### src/rtl/plot_arbiter.sv
// plot_arbiter: grants one of four pixel sources exclusive access to the
// framebuffer write port and forwards the owner's pixels with one cycle of
// latency.
//   clk, resetn    clock; synchronous active-low reset
//   req[3:0]       per-requester request (0 painter, 1 player, 2 aliens, 3 bullets)
//   pix_valid[3:0] requester i presents a pixel this cycle
//   req_done[3:0]  requester i's current pixel is its last
//   x_in/y_in/col_in  packed per-requester pixel fields (9/8/3 bits each)
//   gnt[3:0]       one-hot grant or zero
//   vga_x/vga_y/vga_colour/vga_plot  framebuffer write port
//   busy           state is not IDLE
//   timeout_err    sticky: an owner was force-released by the watchdog
module plot_arbiter #(
    parameter int unsigned TIMEOUT = 1024,
    parameter int unsigned X_MAX   = 319,
    parameter int unsigned Y_MAX   = 239
) (
    input  logic        clk,
    input  logic        resetn,
    input  logic [3:0]  req,
    input  logic [3:0]  pix_valid,
    input  logic [3:0]  req_done,
    input  logic [35:0] x_in,
    input  logic [31:0] y_in,
    input  logic [11:0] col_in,
    output logic [3:0]  gnt,
    output logic [8:0]  vga_x,
    output logic [7:0]  vga_y,
    output logic [2:0]  vga_colour,
    output logic        vga_plot,
    output logic        busy,
    output logic        timeout_err
);

    localparam int unsigned WDW = $clog2(TIMEOUT + 1);
    localparam logic [WDW-1:0] WD_LAST = WDW'(TIMEOUT - 1);
    localparam logic [8:0] XM = 9'(X_MAX);
    localparam logic [7:0] YM = 8'(Y_MAX);

    typedef enum logic [1:0] {IDLE, OWN, GAP} state_t;

    state_t         state, state_n;
    logic [1:0]     owner, owner_n;
    logic [1:0]     rr, rr_n;          // last winner among requesters 1..3
    logic [WDW-1:0] wd, wd_n;
    logic [3:0]     gnt_n;
    logic [8:0]     vga_x_n;
    logic [7:0]     vga_y_n;
    logic [2:0]     vga_colour_n;
    logic           vga_plot_n, busy_n, timeout_err_n;

    logic [8:0] xs [4];
    logic [7:0] ys [4];
    logic [2:0] cs [4];
    logic [1:0] rr_pick;
    logic       rr_found;

    always_comb begin
        for (int unsigned i = 0; i < 4; i++) begin
            xs[i] = x_in[9*i +: 9];
            ys[i] = y_in[8*i +: 8];
            cs[i] = col_in[3*i +: 3];
        end
    end

    // Round-robin among 1..3, starting at the index after the last winner.
    always_comb begin
        rr_pick  = 2'd1;
        rr_found = 1'b0;
        for (int unsigned k = 1; k <= 3; k++) begin
            int unsigned idx;
            idx = ((32'(rr) + k - 1) % 3) + 1;
            if (!rr_found && req[idx]) begin
                rr_pick  = 2'(idx);
                rr_found = 1'b1;
            end
        end
    end

    always_comb begin
        state_n       = state;
        owner_n       = owner;
        rr_n          = rr;
        wd_n          = wd;
        gnt_n         = gnt;
        vga_x_n       = vga_x;
        vga_y_n       = vga_y;
        vga_colour_n  = vga_colour;
        vga_plot_n    = 1'b0;
        timeout_err_n = timeout_err;
        case (state)
            IDLE: begin
                gnt_n = '0;
                if (|req) begin
                    state_n = OWN;
                    wd_n    = '0;
                    if (req[0]) begin
                        owner_n = 2'd0;
                        gnt_n   = 4'b0001;
                    end else begin
                        owner_n = rr_pick;
                        rr_n    = rr_pick;
                        gnt_n   = 4'b0001 << rr_pick;
                    end
                end
            end
            OWN: begin
                // Dropped request wins over any pixel offered in the same cycle.
                if (!req[owner]) begin
                    state_n = GAP;
                    gnt_n   = '0;
                end else if (pix_valid[owner]) begin
                    wd_n = '0;
                    if (xs[owner] <= XM && ys[owner] <= YM) begin
                        vga_plot_n   = 1'b1;
                        vga_x_n      = xs[owner];
                        vga_y_n      = ys[owner];
                        vga_colour_n = cs[owner];
                    end
                    if (req_done[owner]) begin
                        state_n = GAP;
                        gnt_n   = '0;
                    end
                end else if (wd == WD_LAST) begin
                    state_n       = GAP;
                    gnt_n         = '0;
                    timeout_err_n = 1'b1;
                end else begin
                    wd_n = wd + 1'b1;
                end
            end
            GAP: begin
                state_n = IDLE;
                gnt_n   = '0;
            end
            default: begin
                state_n = IDLE;
                gnt_n   = '0;
            end
        endcase
        busy_n = (state_n != IDLE);
    end

    always_ff @(posedge clk) begin
        if (!resetn) begin
            state       <= IDLE;
            owner       <= 2'd0;
            rr          <= 2'd3;
            wd          <= '0;
            gnt         <= '0;
            vga_x       <= '0;
            vga_y       <= '0;
            vga_colour  <= '0;
            vga_plot    <= 1'b0;
            busy        <= 1'b0;
            timeout_err <= 1'b0;
        end else begin
            state       <= state_n;
            owner       <= owner_n;
            rr          <= rr_n;
            wd          <= wd_n;
            gnt         <= gnt_n;
            vga_x       <= vga_x_n;
            vga_y       <= vga_y_n;
            vga_colour  <= vga_colour_n;
            vga_plot    <= vga_plot_n;
            busy        <= busy_n;
            timeout_err <= timeout_err_n;
        end
    end

endmodule

### config.mk
export PLATFORM = ihp-sg13g2
export DESIGN_NAME = plot_arbiter
export DESIGN_NICKNAME = d
export VERILOG_FILES = /design/src/rtl/plot_arbiter.sv
export SDC_FILE = /design/constraint.sdc
export NUM_CORES = 1
export LEC_CHECK = 0
export ABC_CLOCK_PERIOD_IN_PS = 3600
export BUFFER_PORTS_ARGS = -buffer_cell sg13g2_buf_4
export CAP_MARGIN = 30
export CORE_ASPECT_RATIO = 1.2
export CORE_MARGIN = 20
export CORE_UTILIZATION = 45
export CTS_BUF_LIST = sg13g2_buf_4 sg13g2_buf_8
export DETAILED_ROUTE_END_ITERATION = 8
export PLACE_DENSITY = 0.74
export SETUP_SLACK_MARGIN = 0.1
export SYNTH_ARGS = -nofsm -noshare
export SYNTH_HDL_FRONTEND = slang
export SYNTH_SLANG_ARGS = --single-unit
### constraint.sdc
create_clock -name clk -period 3.6 [get_ports clk]
set_input_delay 0.18 -clock clk [delete_from_list [all_inputs] [get_ports clk]]
set_output_delay 0.18 -clock clk [all_outputs]
set_load 0.02 [all_outputs]
After elaboration in Yosys (flattened, before gate mapping)
Index checks and enable logic that the tools add are counted.
{"block": "totals", "input_bits": 94, "regBits": 44}
{"block": "classes", "reduce_logical": 16, "n_shift": 1, "add_sub_neg": 10, "n_eq_ne": 7, "n_bitwise": 3, "magnitude_cmp": 7, "div_mod_pow": 3, "muxes": 46}
{"operator": "32-bit by 1-bit adder with 32-bit output, second input constant", "count": 3}
{"operator": "32-bit by 3-bit < comparator with 1-bit output, second input constant", "count": 3}
{"operator": "32-bit by 2-bit remainder unit with 32-bit output, second input constant", "count": 3}
{"operator": "11-bit two-way mux", "count": 4}
{"operator": "4-bit two-way mux", "count": 6}
{"operator": "11-bit case mux with 2 select lines", "count": 1}
{"operator": "9-bit binary-select mux with 2-bit select", "count": 1}
{"operator": "2-bit two-way mux", "count": 9}
{"operator": "9-bit two-way mux", "count": 2}
{"operator": "8-bit binary-select mux with 2-bit select", "count": 1}
{"operator": "8-bit two-way mux", "count": 2}
{"operator": "4-bit AND reduction", "count": 4}
{"operator": "1-bit binary-select mux with 2-bit select", "count": 6}
{"operator": "3-bit by 1-bit subtractor with 4-bit output, second input constant", "count": 3}
{"operator": "11-bit by 1-bit adder with 11-bit output, second input constant", "count": 1}
{"operator": "11-bit by 10-bit == test with 1-bit output, second input constant", "count": 1}
{"operator": "9-bit less-or-equal comparator, second input constant", "count": 1}
{"operator": "1-bit two-way mux", "count": 9}
{"operator": "8-bit less-or-equal comparator, second input constant", "count": 1}
{"operator": "4-bit != test, second input constant", "count": 2}
{"operator": "4-bit case mux with 2 select lines", "count": 1}
{"operator": "2-bit by 2-bit adder with 3-bit output, second input constant", "count": 2}
{"operator": "3-bit binary-select mux with 2-bit select", "count": 1}
{"operator": "3-bit two-way mux", "count": 2}
{"operator": "17 further kinds", "count": 24}

Logic depth before layout (Yosys ltp)
Gate-level depths: netlist of run 1.
{"block": "depth", "ltp_word": 17, "depth_mapped": 10, "depth_no_buf": 5}

Worst setup path before layout of run 1
OpenSTA, ideal clock, no wires.
{"block": "synth_timing", "kind": "register -> register", "start": "reg owner[0]", "end": "reg vga_y[4]", "setup_slack_ps": 2363, "path_stages_with_launch": 11, "n_path_buf": 5, "required_ps": 3478, "arrival_ps": 1116, "setup_time_ps": 122, "path_cell_list": "dfrbpq_1 > buf_16 > buf_16 > mux4_1 > o21ai_1 > nand4_1 > buf_2 > buf_8 > buf_8 > nand3_1 > o21ai_1"}
{"block": "synth_via", "elab_chain_cells": 7, "elab_cells_between_ends": 15, "classes_between": "2 x order compare; 10 x mux; 1 x bitwise; 2 x reduce/logical"}
{"item": "start: declaration", "line": "43", "rtl": "logic [1:0] owner, owner_n;"}
{"item": "start signal: assignment", "line": "159", "rtl": "owner <= owner_n;"}
{"item": "2-bit inverter with 3-bit output (implied by the code)", "line": "114, 117"}
{"item": "9-bit binary-select mux with 2-bit select or 8-bit binary-select mux with 2-bit select (tied branches)", "line": "114, 117"}
{"item": "9-bit two-way mux (implied by the code) or 8-bit two-way mux (tied branches) (2 in a row)", "line": "114, 117"}
{"item": "9-bit less-or-equal comparator or 8-bit less-or-equal comparator (tied branches)", "line": "114", "rtl": "if (xs[owner] <= XM && ys[owner] <= YM) begin"}
{"item": "1-bit logical AND", "line": "114"}
{"item": "4-bit AND reduction (no source line)"}
{"item": "end signal: assignment", "line": "164", "rtl": "vga_y <= vga_y_n;"}
{"item": "end: declaration", "line": "28", "rtl": "output logic [7:0] vga_y,"}
Parallel ways exist; a longest one is shown, timed or not. The select of a mux whose other input is x is not followed.
A chain may end at the register's enable or synchronous reset.

Worst setup path after layout of run 1
{"block": "layout_timing", "start": "reg owner[0]", "end": "reg vga_x[1]"}
{"block": "layout_via", "elab_chain_cells": 7, "elab_cells_between_ends": 15, "classes_between": "2 x order compare; 10 x mux; 1 x bitwise; 2 x reduce/logical"}
{"item": "2-bit inverter with 3-bit output (implied by the code)", "line": "114, 116"}
{"item": "9-bit binary-select mux with 2-bit select or 8-bit binary-select mux with 2-bit select (tied branches)", "line": "114, 116"}
{"item": "9-bit two-way mux (implied by the code) or 8-bit two-way mux (tied branches) (2 in a row)", "line": "114, 116"}
{"item": "9-bit less-or-equal comparator or 8-bit less-or-equal comparator (tied branches)", "line": "114"}
{"item": "1-bit logical AND", "line": "114"}
{"item": "4-bit AND reduction (no source line)"}
{"item": "end signal: assignment", "line": "163", "rtl": "vga_x <= vga_x_n;"}
{"item": "end: declaration", "line": "27", "rtl": "output logic [8:0] vga_x,"}
Parallel ways exist; a longest one is shown, timed or not. The select of a mux whose other input is x is not followed.

==> impl_metrics.env, run 1 <==
export IMPL_status="finished, final reports clean"
export IMPL_synth_area_mm2=0.00492
export IMPL_cts_tree="done"
export IMPL_layout_drive_gt1_share_pct=29.4
export IMPL_synth_distinct_cells=29
export IMPL_taps=0
export IMPL_drv_slew=0
export IMPL_place_area_mm2=0.00683
export IMPL_drtIter0Drc=129
export IMPL_utilization_pct=67.0
export IMPL_ir_worst_vdd_mv=1.65
export IMPL_route_metal4_wl_um=238
export IMPL_drtPass1Iterations=4
export IMPL_dieArea_mm2=0.0209
export IMPL_fin_area_mm2=0.00698
export IMPL_yosysMostFrequentCell="dfrbpq_1"
export IMPL_ys_warn_count=1
export IMPL_netlist_area_leader_share_pct=43.9
export IMPL_cts_sinks=44
export IMPL_whs_ns=0.130
export IMPL_first_global_vias=2534
export IMPL_start_util_pct=47.2
export IMPL_yosys_top_cells_count="dfrbpq_1, a21oi_1, nand2_1"
export IMPL_cellLeakagePower_nw=262
export IMPL_p_clk_share_pct=17.8
export IMPL_maxSlewHeadroom_pct=84.7
export IMPL_fin_cells=442
export IMPL_cts_path_max_buffers=2
export IMPL_avgSynthCellArea_um2=18.4
export IMPL_routed_wl_um=12000
export IMPL_cts_resized=0
export IMPL_ant_nets=0
export IMPL_rows=29
export IMPL_highest_layer="Metal4"
export IMPL_cts_setup_buffers=0
export IMPL_cts_root_buffer="buf_4"
export IMPL_vias=2456
export IMPL_ys_seq_area_share_pct=43.9
export IMPL_wl_per_cell_um=27.1
export IMPL_ys_ff_latch=44
export IMPL_grt_setup_unrepaired="false"
export IMPL_finClkSkew_ns=0.00640
export IMPL_crit_fanout=8
export IMPL_metal2_length_um=7110
export IMPL_wl_metal3_um=4630
export IMPL_critPathCaptureType="register"
export IMPL_fin_crit_sh_pct=57.7
export IMPL_dieHeight_um=154
export IMPL_p_sw_share_pct=19.8
export IMPL_power_density_mw_per_mm2=167
export IMPL_viasPerCell=5.56
export IMPL_setup_ws_ns=1.52
export IMPL_cp_required_ns=3.70
export IMPL_grt_max_degree=9
export IMPL_grtUsageTotal_pct=7.99
export IMPL_max_cap_violations=0
export IMPL_min_period_ns=2.08
export IMPL_drv_fanout=0
export IMPL_synth_top_cell_by_area="dfrbpq_1"
export IMPL_synthCells=267
export IMPL_clock_fmax_mhz=481
export IMPL_power_switching_mw=0.231
export IMPL_dp_hpwl_um=10300
export IMPL_htreeDepth=3
export IMPL_gp_congestion=0.604
export IMPL_tns_ns=0
export IMPL_dp_worst_setup_slack_ns=1.54
export IMPL_hold_class="in -> reg"
export IMPL_insertion_delay_ns=0.23
export IMPL_ys_flop_type="dfrbpq_1"
export IMPL_fillers=525
export IMPL_finalSetupViolations=0
export IMPL_final_nets=534
export IMPL_internal_power_mw=0.933
export IMPL_drc=0
export IMPL_crit_type="reg -> reg"
export IMPL_core_region_area_mm2=0.0104
export IMPL_insertedDiodeCount=0
export IMPL_cp_arrival_ns=2.18
export IMPL_ff_latch_area_mm2=0.00216
export IMPL_tightest_slew_ns=0.384
export IMPL_numCtsBuffers=9
export IMPL_port_buffer_count=120
export IMPL_fp_dieW_um=135
export IMPL_grt_pass1_wl_um=17900
export IMPL_synth_area_top_cells="dfrbpq_1, mux4_1, a21oi_1"
export IMPL_power_mw=1.16
export IMPL_dp_cells=429
export IMPL_hold_viol=0
export IMPL_multi_input_area_mm2=0.00243
export IMPL_area_growth_pct=42.0
export IMPL_p_comb_share_pct=21.9
export IMPL_grt_ovfl_total=0
export IMPL_ctsHoldBuffers=0
export IMPL_start_kind="register"
export IMPL_pwr_share_seq_pct=60.3
export IMPL_antenna_found_initial=0
export IMPL_ios=121
export IMPL_clk_pin_slew_ns=0.05
## final timing paths
check | from | endpoint | slack (ns) | depth (start not counted)
min | resetn | wd[1] | 0.13 | 3
max | owner[0] | vga_x[1] | 1.52 | 8
min reg2reg | state[1] | busy | 0.29 | 1
max reg2reg | owner[0] | vga_x[1] | 1.52 | 8
## sequential cells by signal, summed over array words and instances, names as in the netlist
name         count
vga_y            8
vga_colour       3
busy             1
state            2
gnt              4
vga_x            9
wd              11
timeout_err      1
owner            2
rr               2
vga_plot         1
## area by class of cell
cell class / count / share of cell area, %
repair buffers: 140 / 27.0
flip-flops and latches: 44 / 30.9
tie cells: 44 / 4.58
multi-input cells: 194 / 34.8
inverters: 7 / 0.546
clock inverters: 4 / 0.312
clock buffers: 9 / 1.87
## power by group through the flow
stage	sequential [mW]	combinational [mW]	clock [mW]
2_1_floorplan	0.715	0.159	0
3_3_place_gp	0.710	0.251	0
3_5_place_dp	0.711	0.255	0
4_1_cts	0.702	0.255	0.212
5_1_grt	0.702	0.274	0.232
6_report	0.702	0.255	0.207
## layout by cell type (no fill, tap or decap)
cell and count:
mux4_1 23, or3_1 1, buf_4 129, nor2b_1 6
nor4_1 1, and3_1 1, and4_1 2, and2_1 6
nand4_1 8, or4_1 2, a21oi_1 40, and3_2 1
inv_1 11, nor3_1 7, nand3b_1 1, buf_1 20
or2_1 1, a21o_1 5, tiehi 44, nand3_1 14
a22oi_1 2, nor2_1 13, nand2b_1 17, nand2_1 29
dfrbpq_1 44, o21ai_1 14
## worst max-delay path: stages, from the launching register on
cell and delay, ns:
dfrbpq_1 0.31, buf_1 0.34, mux4_1 0.32, o21ai_1 0.13
nand4_1 0.32, buf_1 0.19, buf_1 0.15, nand2b_1 0.12
a21oi_1 0.06
## cells by family after synthesis
family | after synthesis | synth area share [%]
AND/OR/NAND/NOR | 110 | 19.8
buffers and inverters | 28 | 6.64
multiplexers | 23 | 17.8
AO/OA/AOI/OAI | 61 | 11.7
other | 1 | 0.148
flip-flops | 44 | 43.9
## routing by layer
layer   GRT usage [%]  vias to the layer above
Metal4              0                        0
Metal5              0                        -
Metal2           22.1                     1082
Metal3           11.1                       46
Metal1              -                     1328
No activity file was read; power rests on OpenSTA's default activity.
==> run 2, diff against run 1 <==
--- a/config.mk
+++ b/config.mk
@@ -5,7 +5,7 @@
 export SDC_FILE = /design/constraint.sdc
 export NUM_CORES = 1
 export LEC_CHECK = 0
-export ABC_CLOCK_PERIOD_IN_PS = 3600
+export ABC_CLOCK_PERIOD_IN_PS = 1900
 export BUFFER_PORTS_ARGS = -buffer_cell sg13g2_buf_4
 export CAP_MARGIN = 30
 export CORE_ASPECT_RATIO = 1.2
@@ -13,7 +13,7 @@
 export CORE_UTILIZATION = 45
 export CTS_BUF_LIST = sg13g2_buf_4 sg13g2_buf_8
 export DETAILED_ROUTE_END_ITERATION = 8
-export PLACE_DENSITY = 0.74
+export PLACE_DENSITY = 0.77
 export SETUP_SLACK_MARGIN = 0.1
 export SYNTH_ARGS = -nofsm -noshare
 export SYNTH_HDL_FRONTEND = slang
==> constraint.sdc (replaced) <==
create_clock -name clk -period 1.9 [get_ports clk]
set_input_delay 0.095 -clock clk [delete_from_list [all_inputs] [get_ports clk]]
set_output_delay 0.095 -clock clk [all_outputs]
set_load 0.02 [all_outputs]
==> run 2 against run 1 <==
  * Largest cell class unchanged
  * Cell count is 0.90% higher
  * Via count up 0.16%
  * Hold slack worse by 0.10 ns
  * Sequential share of layout area fell by 0.18 points
  * Die area unchanged
  * Highest routed layer unchanged
  * Design area is 0.57% higher
  * Critical endpoint is now vga_y[3]
  * Largest power group unchanged
  * Wire length fell by 0.44%
  * Combinational power increased by 91%
  * Utilization up 0.38 points
==> impl_metrics.env, run 2 (synthesis results as in run 1) <==
export IMPL_utilization_pct=67.4
export IMPL_cp_required_ns=2.00
export IMPL_fin_area_mm2=0.00702
export IMPL_power_mw=2.20
export IMPL_maxSlewHeadroom_pct=87.8
export IMPL_ir_worst_vdd_mv=2.07
export IMPL_tightest_slew_ns=0.305
export IMPL_tns_ns=0
export IMPL_vias=2460
export IMPL_core_region_area_mm2=0.0104
export IMPL_finClkSkew_ns=0.00414
export IMPL_min_period_ns=1.67
export IMPL_grt_max_degree=9
export IMPL_insertedDiodeCount=0
export IMPL_max_cap_violations=0
export IMPL_ios=121
export IMPL_drtIter0Drc=108
export IMPL_dp_cells=432
export IMPL_layout_common_cells="buf_4, dfrbpq_1, tiehi, a21oi_1, nand2_1"
export IMPL_whs_ns=0.0284
export IMPL_cts_root_buffer="buf_4"
export IMPL_cp_arrival_ns=1.77
export IMPL_fp_dieW_um=135
export IMPL_dieArea_mm2=0.0209
export IMPL_mostFrequentLayoutCell="buf_4"
export IMPL_multi_input_area_mm2=0.00243
export IMPL_routed_wl_um=11900
export IMPL_rows=29
export IMPL_dp_hpwl_um=10300
export IMPL_worst_r2r_cell_count=9
export IMPL_finalSetupViolations=0
export IMPL_cts_path_max_buffers=2
export IMPL_cts_sinks=44
export IMPL_gp_congestion=0.577
export IMPL_htreeDepth=3
export IMPL_critPathCaptureType="register"
export IMPL_clock_fmax_mhz=600
export IMPL_worstReg2RegStart="owner[0]"
export IMPL_hold_class="in -> reg"
export IMPL_layout_drive_gt1_share_pct=29.8
export IMPL_power_density_mw_per_mm2=313
export IMPL_status="finished, final reports clean"
export IMPL_dieHeight_um=154
export IMPL_clk_pin_slew_ns=0.04
export IMPL_ant_nets=0
export IMPL_port_buffer_count=120
export IMPL_largest_reg_flops=11
export IMPL_final_nets=538
export IMPL_critPathLaunch="owner[0]"
export IMPL_crit_type="reg -> reg"
export IMPL_top_register="wd"
export IMPL_dp_worst_setup_slack_ns=0.174
export IMPL_first_global_vias=2542
export IMPL_numCtsBuffers=9
export IMPL_grt_ovfl_total=0
export IMPL_hold_viol=0
export IMPL_viasPerCell=5.52
export IMPL_drv_slew=0
export IMPL_grtUsageTotal_pct=8.00
export IMPL_ctsHoldBuffers=0
export IMPL_fin_cells=446
export IMPL_drtPass1Iterations=4
export IMPL_crit_fanout=8
export IMPL_drc=0
export IMPL_critPathCapture="vga_y[3]"
export IMPL_cellLeakagePower_nw=262
export IMPL_cts_tree="done"
export IMPL_fillers=522
export IMPL_ff_latch_area_mm2=0.00216
export IMPL_r2r_end="vga_y[3]"
export IMPL_setup_ws_ns=0.232
export IMPL_place_area_mm2=0.00685
export IMPL_reg_largest_list="wd x11, vga_x x9, vga_y x8"
export IMPL_area_growth_pct=42.8
export IMPL_taps=0
export IMPL_antenna_found_initial=0
export IMPL_grt_setup_unrepaired="false"
export IMPL_start_kind="register"
export IMPL_fin_crit_sh_pct=87.8
export IMPL_drv_fanout=0
export IMPL_wl_per_cell_um=26.7
export IMPL_ff2ff_setup_slack_ns=0.23
export IMPL_insertion_delay_ns=0.23
export IMPL_grt_pass1_wl_um=17900
export IMPL_start_util_pct=47.2
[run 2: timing repair]
action | CTS | global route
resized for setup | 0 | 1
setup buffers | 0 | 1
endpoints found under the setup margin | 0 | 5
[run 2: per-layer routing]
metal	wire (µm)	share of wire (%)	up-vias	global-route usage (%)
Metal4	217	1.8	0	0
Metal3	4500	38	37	10.9
Metal1	-	-	1341	-
Metal2	7200	60	1082	22.4
Metal5	0	0	-	0
[run 2: power breakdown]
group	switching [mW]	internal, mW
clock network	0.200	0.180
registers	0.0226	1.31
logic	0.205	0.283
[run 2: worst min path at each step]
stage / startpoint / endpoint / slack [ns] / cells after the start
global route: resetn / rr[0] / 0.007 / 2
detailed placement: resetn / rr[0] / 0.26 / 2
CTS: resetn / rr[0] / 0.02 / 2
floorplan: req[0] / gnt[0] / 0.26 / 2
finish: resetn / rr[0] / 0.03 / 2
global placement: resetn / rr[0] / 0.26 / 2
[run 2: layout make-up]
class / instances / share of cell area, %
clock buffer: 9 / 1.86
clock inverter: 4 / 0.310
inverter: 7 / 0.543
multi-input combinational: 194 / 34.6
sequential: 44 / 30.7
tie: 44 / 4.55
timing repair buffer: 144 / 27.5
[run 2: worst max-delay path, stage by stage (launching register included)]
cell      delay [ns]
dfrbpq_1        0.31
buf_4           0.23
mux4_1          0.27
nand4_1         0.06
nand4_1         0.12
buf_2           0.11
buf_1           0.11
buf_1           0.15
nand2b_1        0.12
a21oi_1         0.07
==> run 3, diff against run 2 <==
--- a/config.mk
+++ b/config.mk
@@ -13,7 +13,8 @@
 export CORE_UTILIZATION = 45
 export CTS_BUF_LIST = sg13g2_buf_4 sg13g2_buf_8
 export DETAILED_ROUTE_END_ITERATION = 8
-export PLACE_DENSITY = 0.77
+export PLACE_DENSITY = 0.84
+export RECOVER_POWER = 50
 export SETUP_SLACK_MARGIN = 0.1
 export SYNTH_ARGS = -nofsm -noshare
 export SYNTH_HDL_FRONTEND = slang
==> run 3 against run 2 <==
  * Critical path depth fell by 1
  * Largest power group unchanged
  * Register-to-register slack hardly changed
  * Cell count down 0.22%
  * Hold slack better by 0.089 ns
  * Combinational power down 4.1%
  * Count of clock-buffer cells in the layout unchanged
==> impl_metrics.env, run 3 (synthesis results as in run 1) <==
export IMPL_ios=121
export IMPL_finClkSkew_ns=0.00722
export IMPL_fin_area_mm2=0.00680
export IMPL_cellLeakagePower_nw=266
export IMPL_cts_root_buffer="buf_4"
export IMPL_start_util_pct=47.2
export IMPL_gp_congestion=0.568
export IMPL_crit_fanout=8
export IMPL_crit_top_cell="buf_1"
export IMPL_drv_slew=0
export IMPL_min_period_ns=1.68
export IMPL_first_global_vias=2628
export IMPL_setup_ws_ns=0.221
export IMPL_cts_path_max_buffers=2
export IMPL_ctsHoldBuffers=0
export IMPL_max_stage_delay_ns=0.30
export IMPL_whs_ns=0.118
export IMPL_ff_latch_area_mm2=0.00216
export IMPL_dieArea_mm2=0.0209
export IMPL_fp_dieW_um=135
export IMPL_cts_tree="done"
export IMPL_clk_pin_slew_ns=0.05
export IMPL_top_register="wd"
export IMPL_grt_max_degree=9
export IMPL_min_from="req[0]"
export IMPL_fin_crit_sh_pct=88.4
export IMPL_worstReg2RegStart="owner[0]"
export IMPL_layout_drive_gt1_share_pct=23.6
export IMPL_core_region_area_mm2=0.0104
export IMPL_hold_depth=3
export IMPL_path_cells="buf_2 > mux4_1 > and2_1 > nand4_1 > buf_1 > buf_1 > nand2b_1 > a21oi_1"
export IMPL_layout_common_cells="buf_4, buf_1, dfrbpq_1, tiehi, a21oi_1"
export IMPL_grt_setup_unrepaired="false"
export IMPL_cts_sinks=44
export IMPL_crit_type="reg -> reg"
export IMPL_finalSetupViolations=0
export IMPL_largest_reg_flops=11
export IMPL_r2r_end="vga_colour[1]"
export IMPL_htreeDepth=3
export IMPL_tightest_slew_ns=0.382
export IMPL_insertedDiodeCount=0
export IMPL_fillers=541
export IMPL_multi_input_area_mm2=0.00243
export IMPL_drtIter0Drc=207
export IMPL_dieHeight_um=154
export IMPL_drc=0
export IMPL_routed_wl_um=12400
export IMPL_insertion_delay_ns=0.23
export IMPL_status="finished, final reports clean"
export IMPL_ir_worst_vdd_mv=4.35
export IMPL_taps=0
export IMPL_max_cap_violations=0
export IMPL_clock_fmax_mhz=595
export IMPL_slowest_stage="dfrbpq_1"
export IMPL_drv_fanout=0
export IMPL_viasPerCell=5.70
export IMPL_rows=29
export IMPL_tns_ns=0
export IMPL_hold_end="gnt[0]"
export IMPL_worst_r2r_cell_count=8
export IMPL_fin_cells=445
export IMPL_maxSlewHeadroom_pct=84.8
export IMPL_area_growth_pct=38.4
export IMPL_numCtsBuffers=9
export IMPL_critPathCaptureType="register"
export IMPL_cts_resized=0
export IMPL_dp_hpwl_um=10800
export IMPL_antenna_found_initial=0
export IMPL_grtUsageTotal_pct=8.29
export IMPL_grt_pass1_wl_um=18600
export IMPL_reg_largest_list="wd x11, vga_x x9, vga_y x8"
export IMPL_port_buffer_count=120
export IMPL_cts_setup_buffers=0
export IMPL_cp_required_ns=2.00
export IMPL_hold_viol=0
export IMPL_wl_per_cell_um=28.0
export IMPL_dp_cells=432
export IMPL_hold_class="in -> reg"
export IMPL_final_nets=537
export IMPL_power_density_mw_per_mm2=321
export IMPL_grt_ovfl_total=0
export IMPL_ant_nets=0
export IMPL_ff2ff_setup_slack_ns=0.22
export IMPL_cp_arrival_ns=1.78
export IMPL_mostFrequentLayoutCell="buf_4"
export IMPL_dp_worst_setup_slack_ns=0.254
export IMPL_drtPass1Iterations=4
export IMPL_vias=2535
export IMPL_start_kind="register"
export IMPL_place_area_mm2=0.00685
## run 3: area by class of cell
class | instances | share of cell area (%)
Multi-Input combinational cell | 194 | 35.7
Sequential cell | 44 | 31.7
Timing Repair Buffer | 143 | 25.2
Tie cell | 44 | 4.69
Clock buffer | 9 | 1.92
Inverter | 7 | 0.560
Clock inverter | 4 | 0.320
## run 3: how the worst max path moves through the flow
stage	slack, ns	start	to
floorplan	0.66	owner[0]	vga_y[4]
finish	0.22	owner[0]	vga_colour[1]
detailed placement	0.25	owner[0]	vga_x[5]
CTS	0.23	owner[0]	vga_colour[1]
global route	0.12	owner[0]	vga_colour[1]
global placement	0.36	owner[0]	vga_x[1]
## run 3: per-layer routing
metal / wire length, µm / global-route usage, %
Metal2: 7320 / 22.7
Metal4: 288 / 0.178
Metal3: 4840 / 11.5
Metal5: 0 / 0
## run 3: worst max-delay path, delay by kind of cell (launching register included)
kind                   cells  cell delay [ns]
muxes                      1             0.21
AOI/OAI and AO/OA          1             0.08
and+or+nand+nor            3             0.43
DFF                        1             0.30
buffers and inverters      3             0.54
## run 3: through the flow
step                utilization (%)  total power, mW
global route                   65.3             2.27
floorplan                         -             1.65
detailed placement             65.8             1.83
global placement               65.8             1.82
finish                         65.3             2.18
CTS                            67.2             2.22
## run 3: where the power goes
part / switching [mW] / internal, mW / total, mW
combinational: 0.203 / 0.264 / 0.467
sequential: 0.0236 / 1.31 / 1.33
clock: 0.204 / 0.180 / 0.385
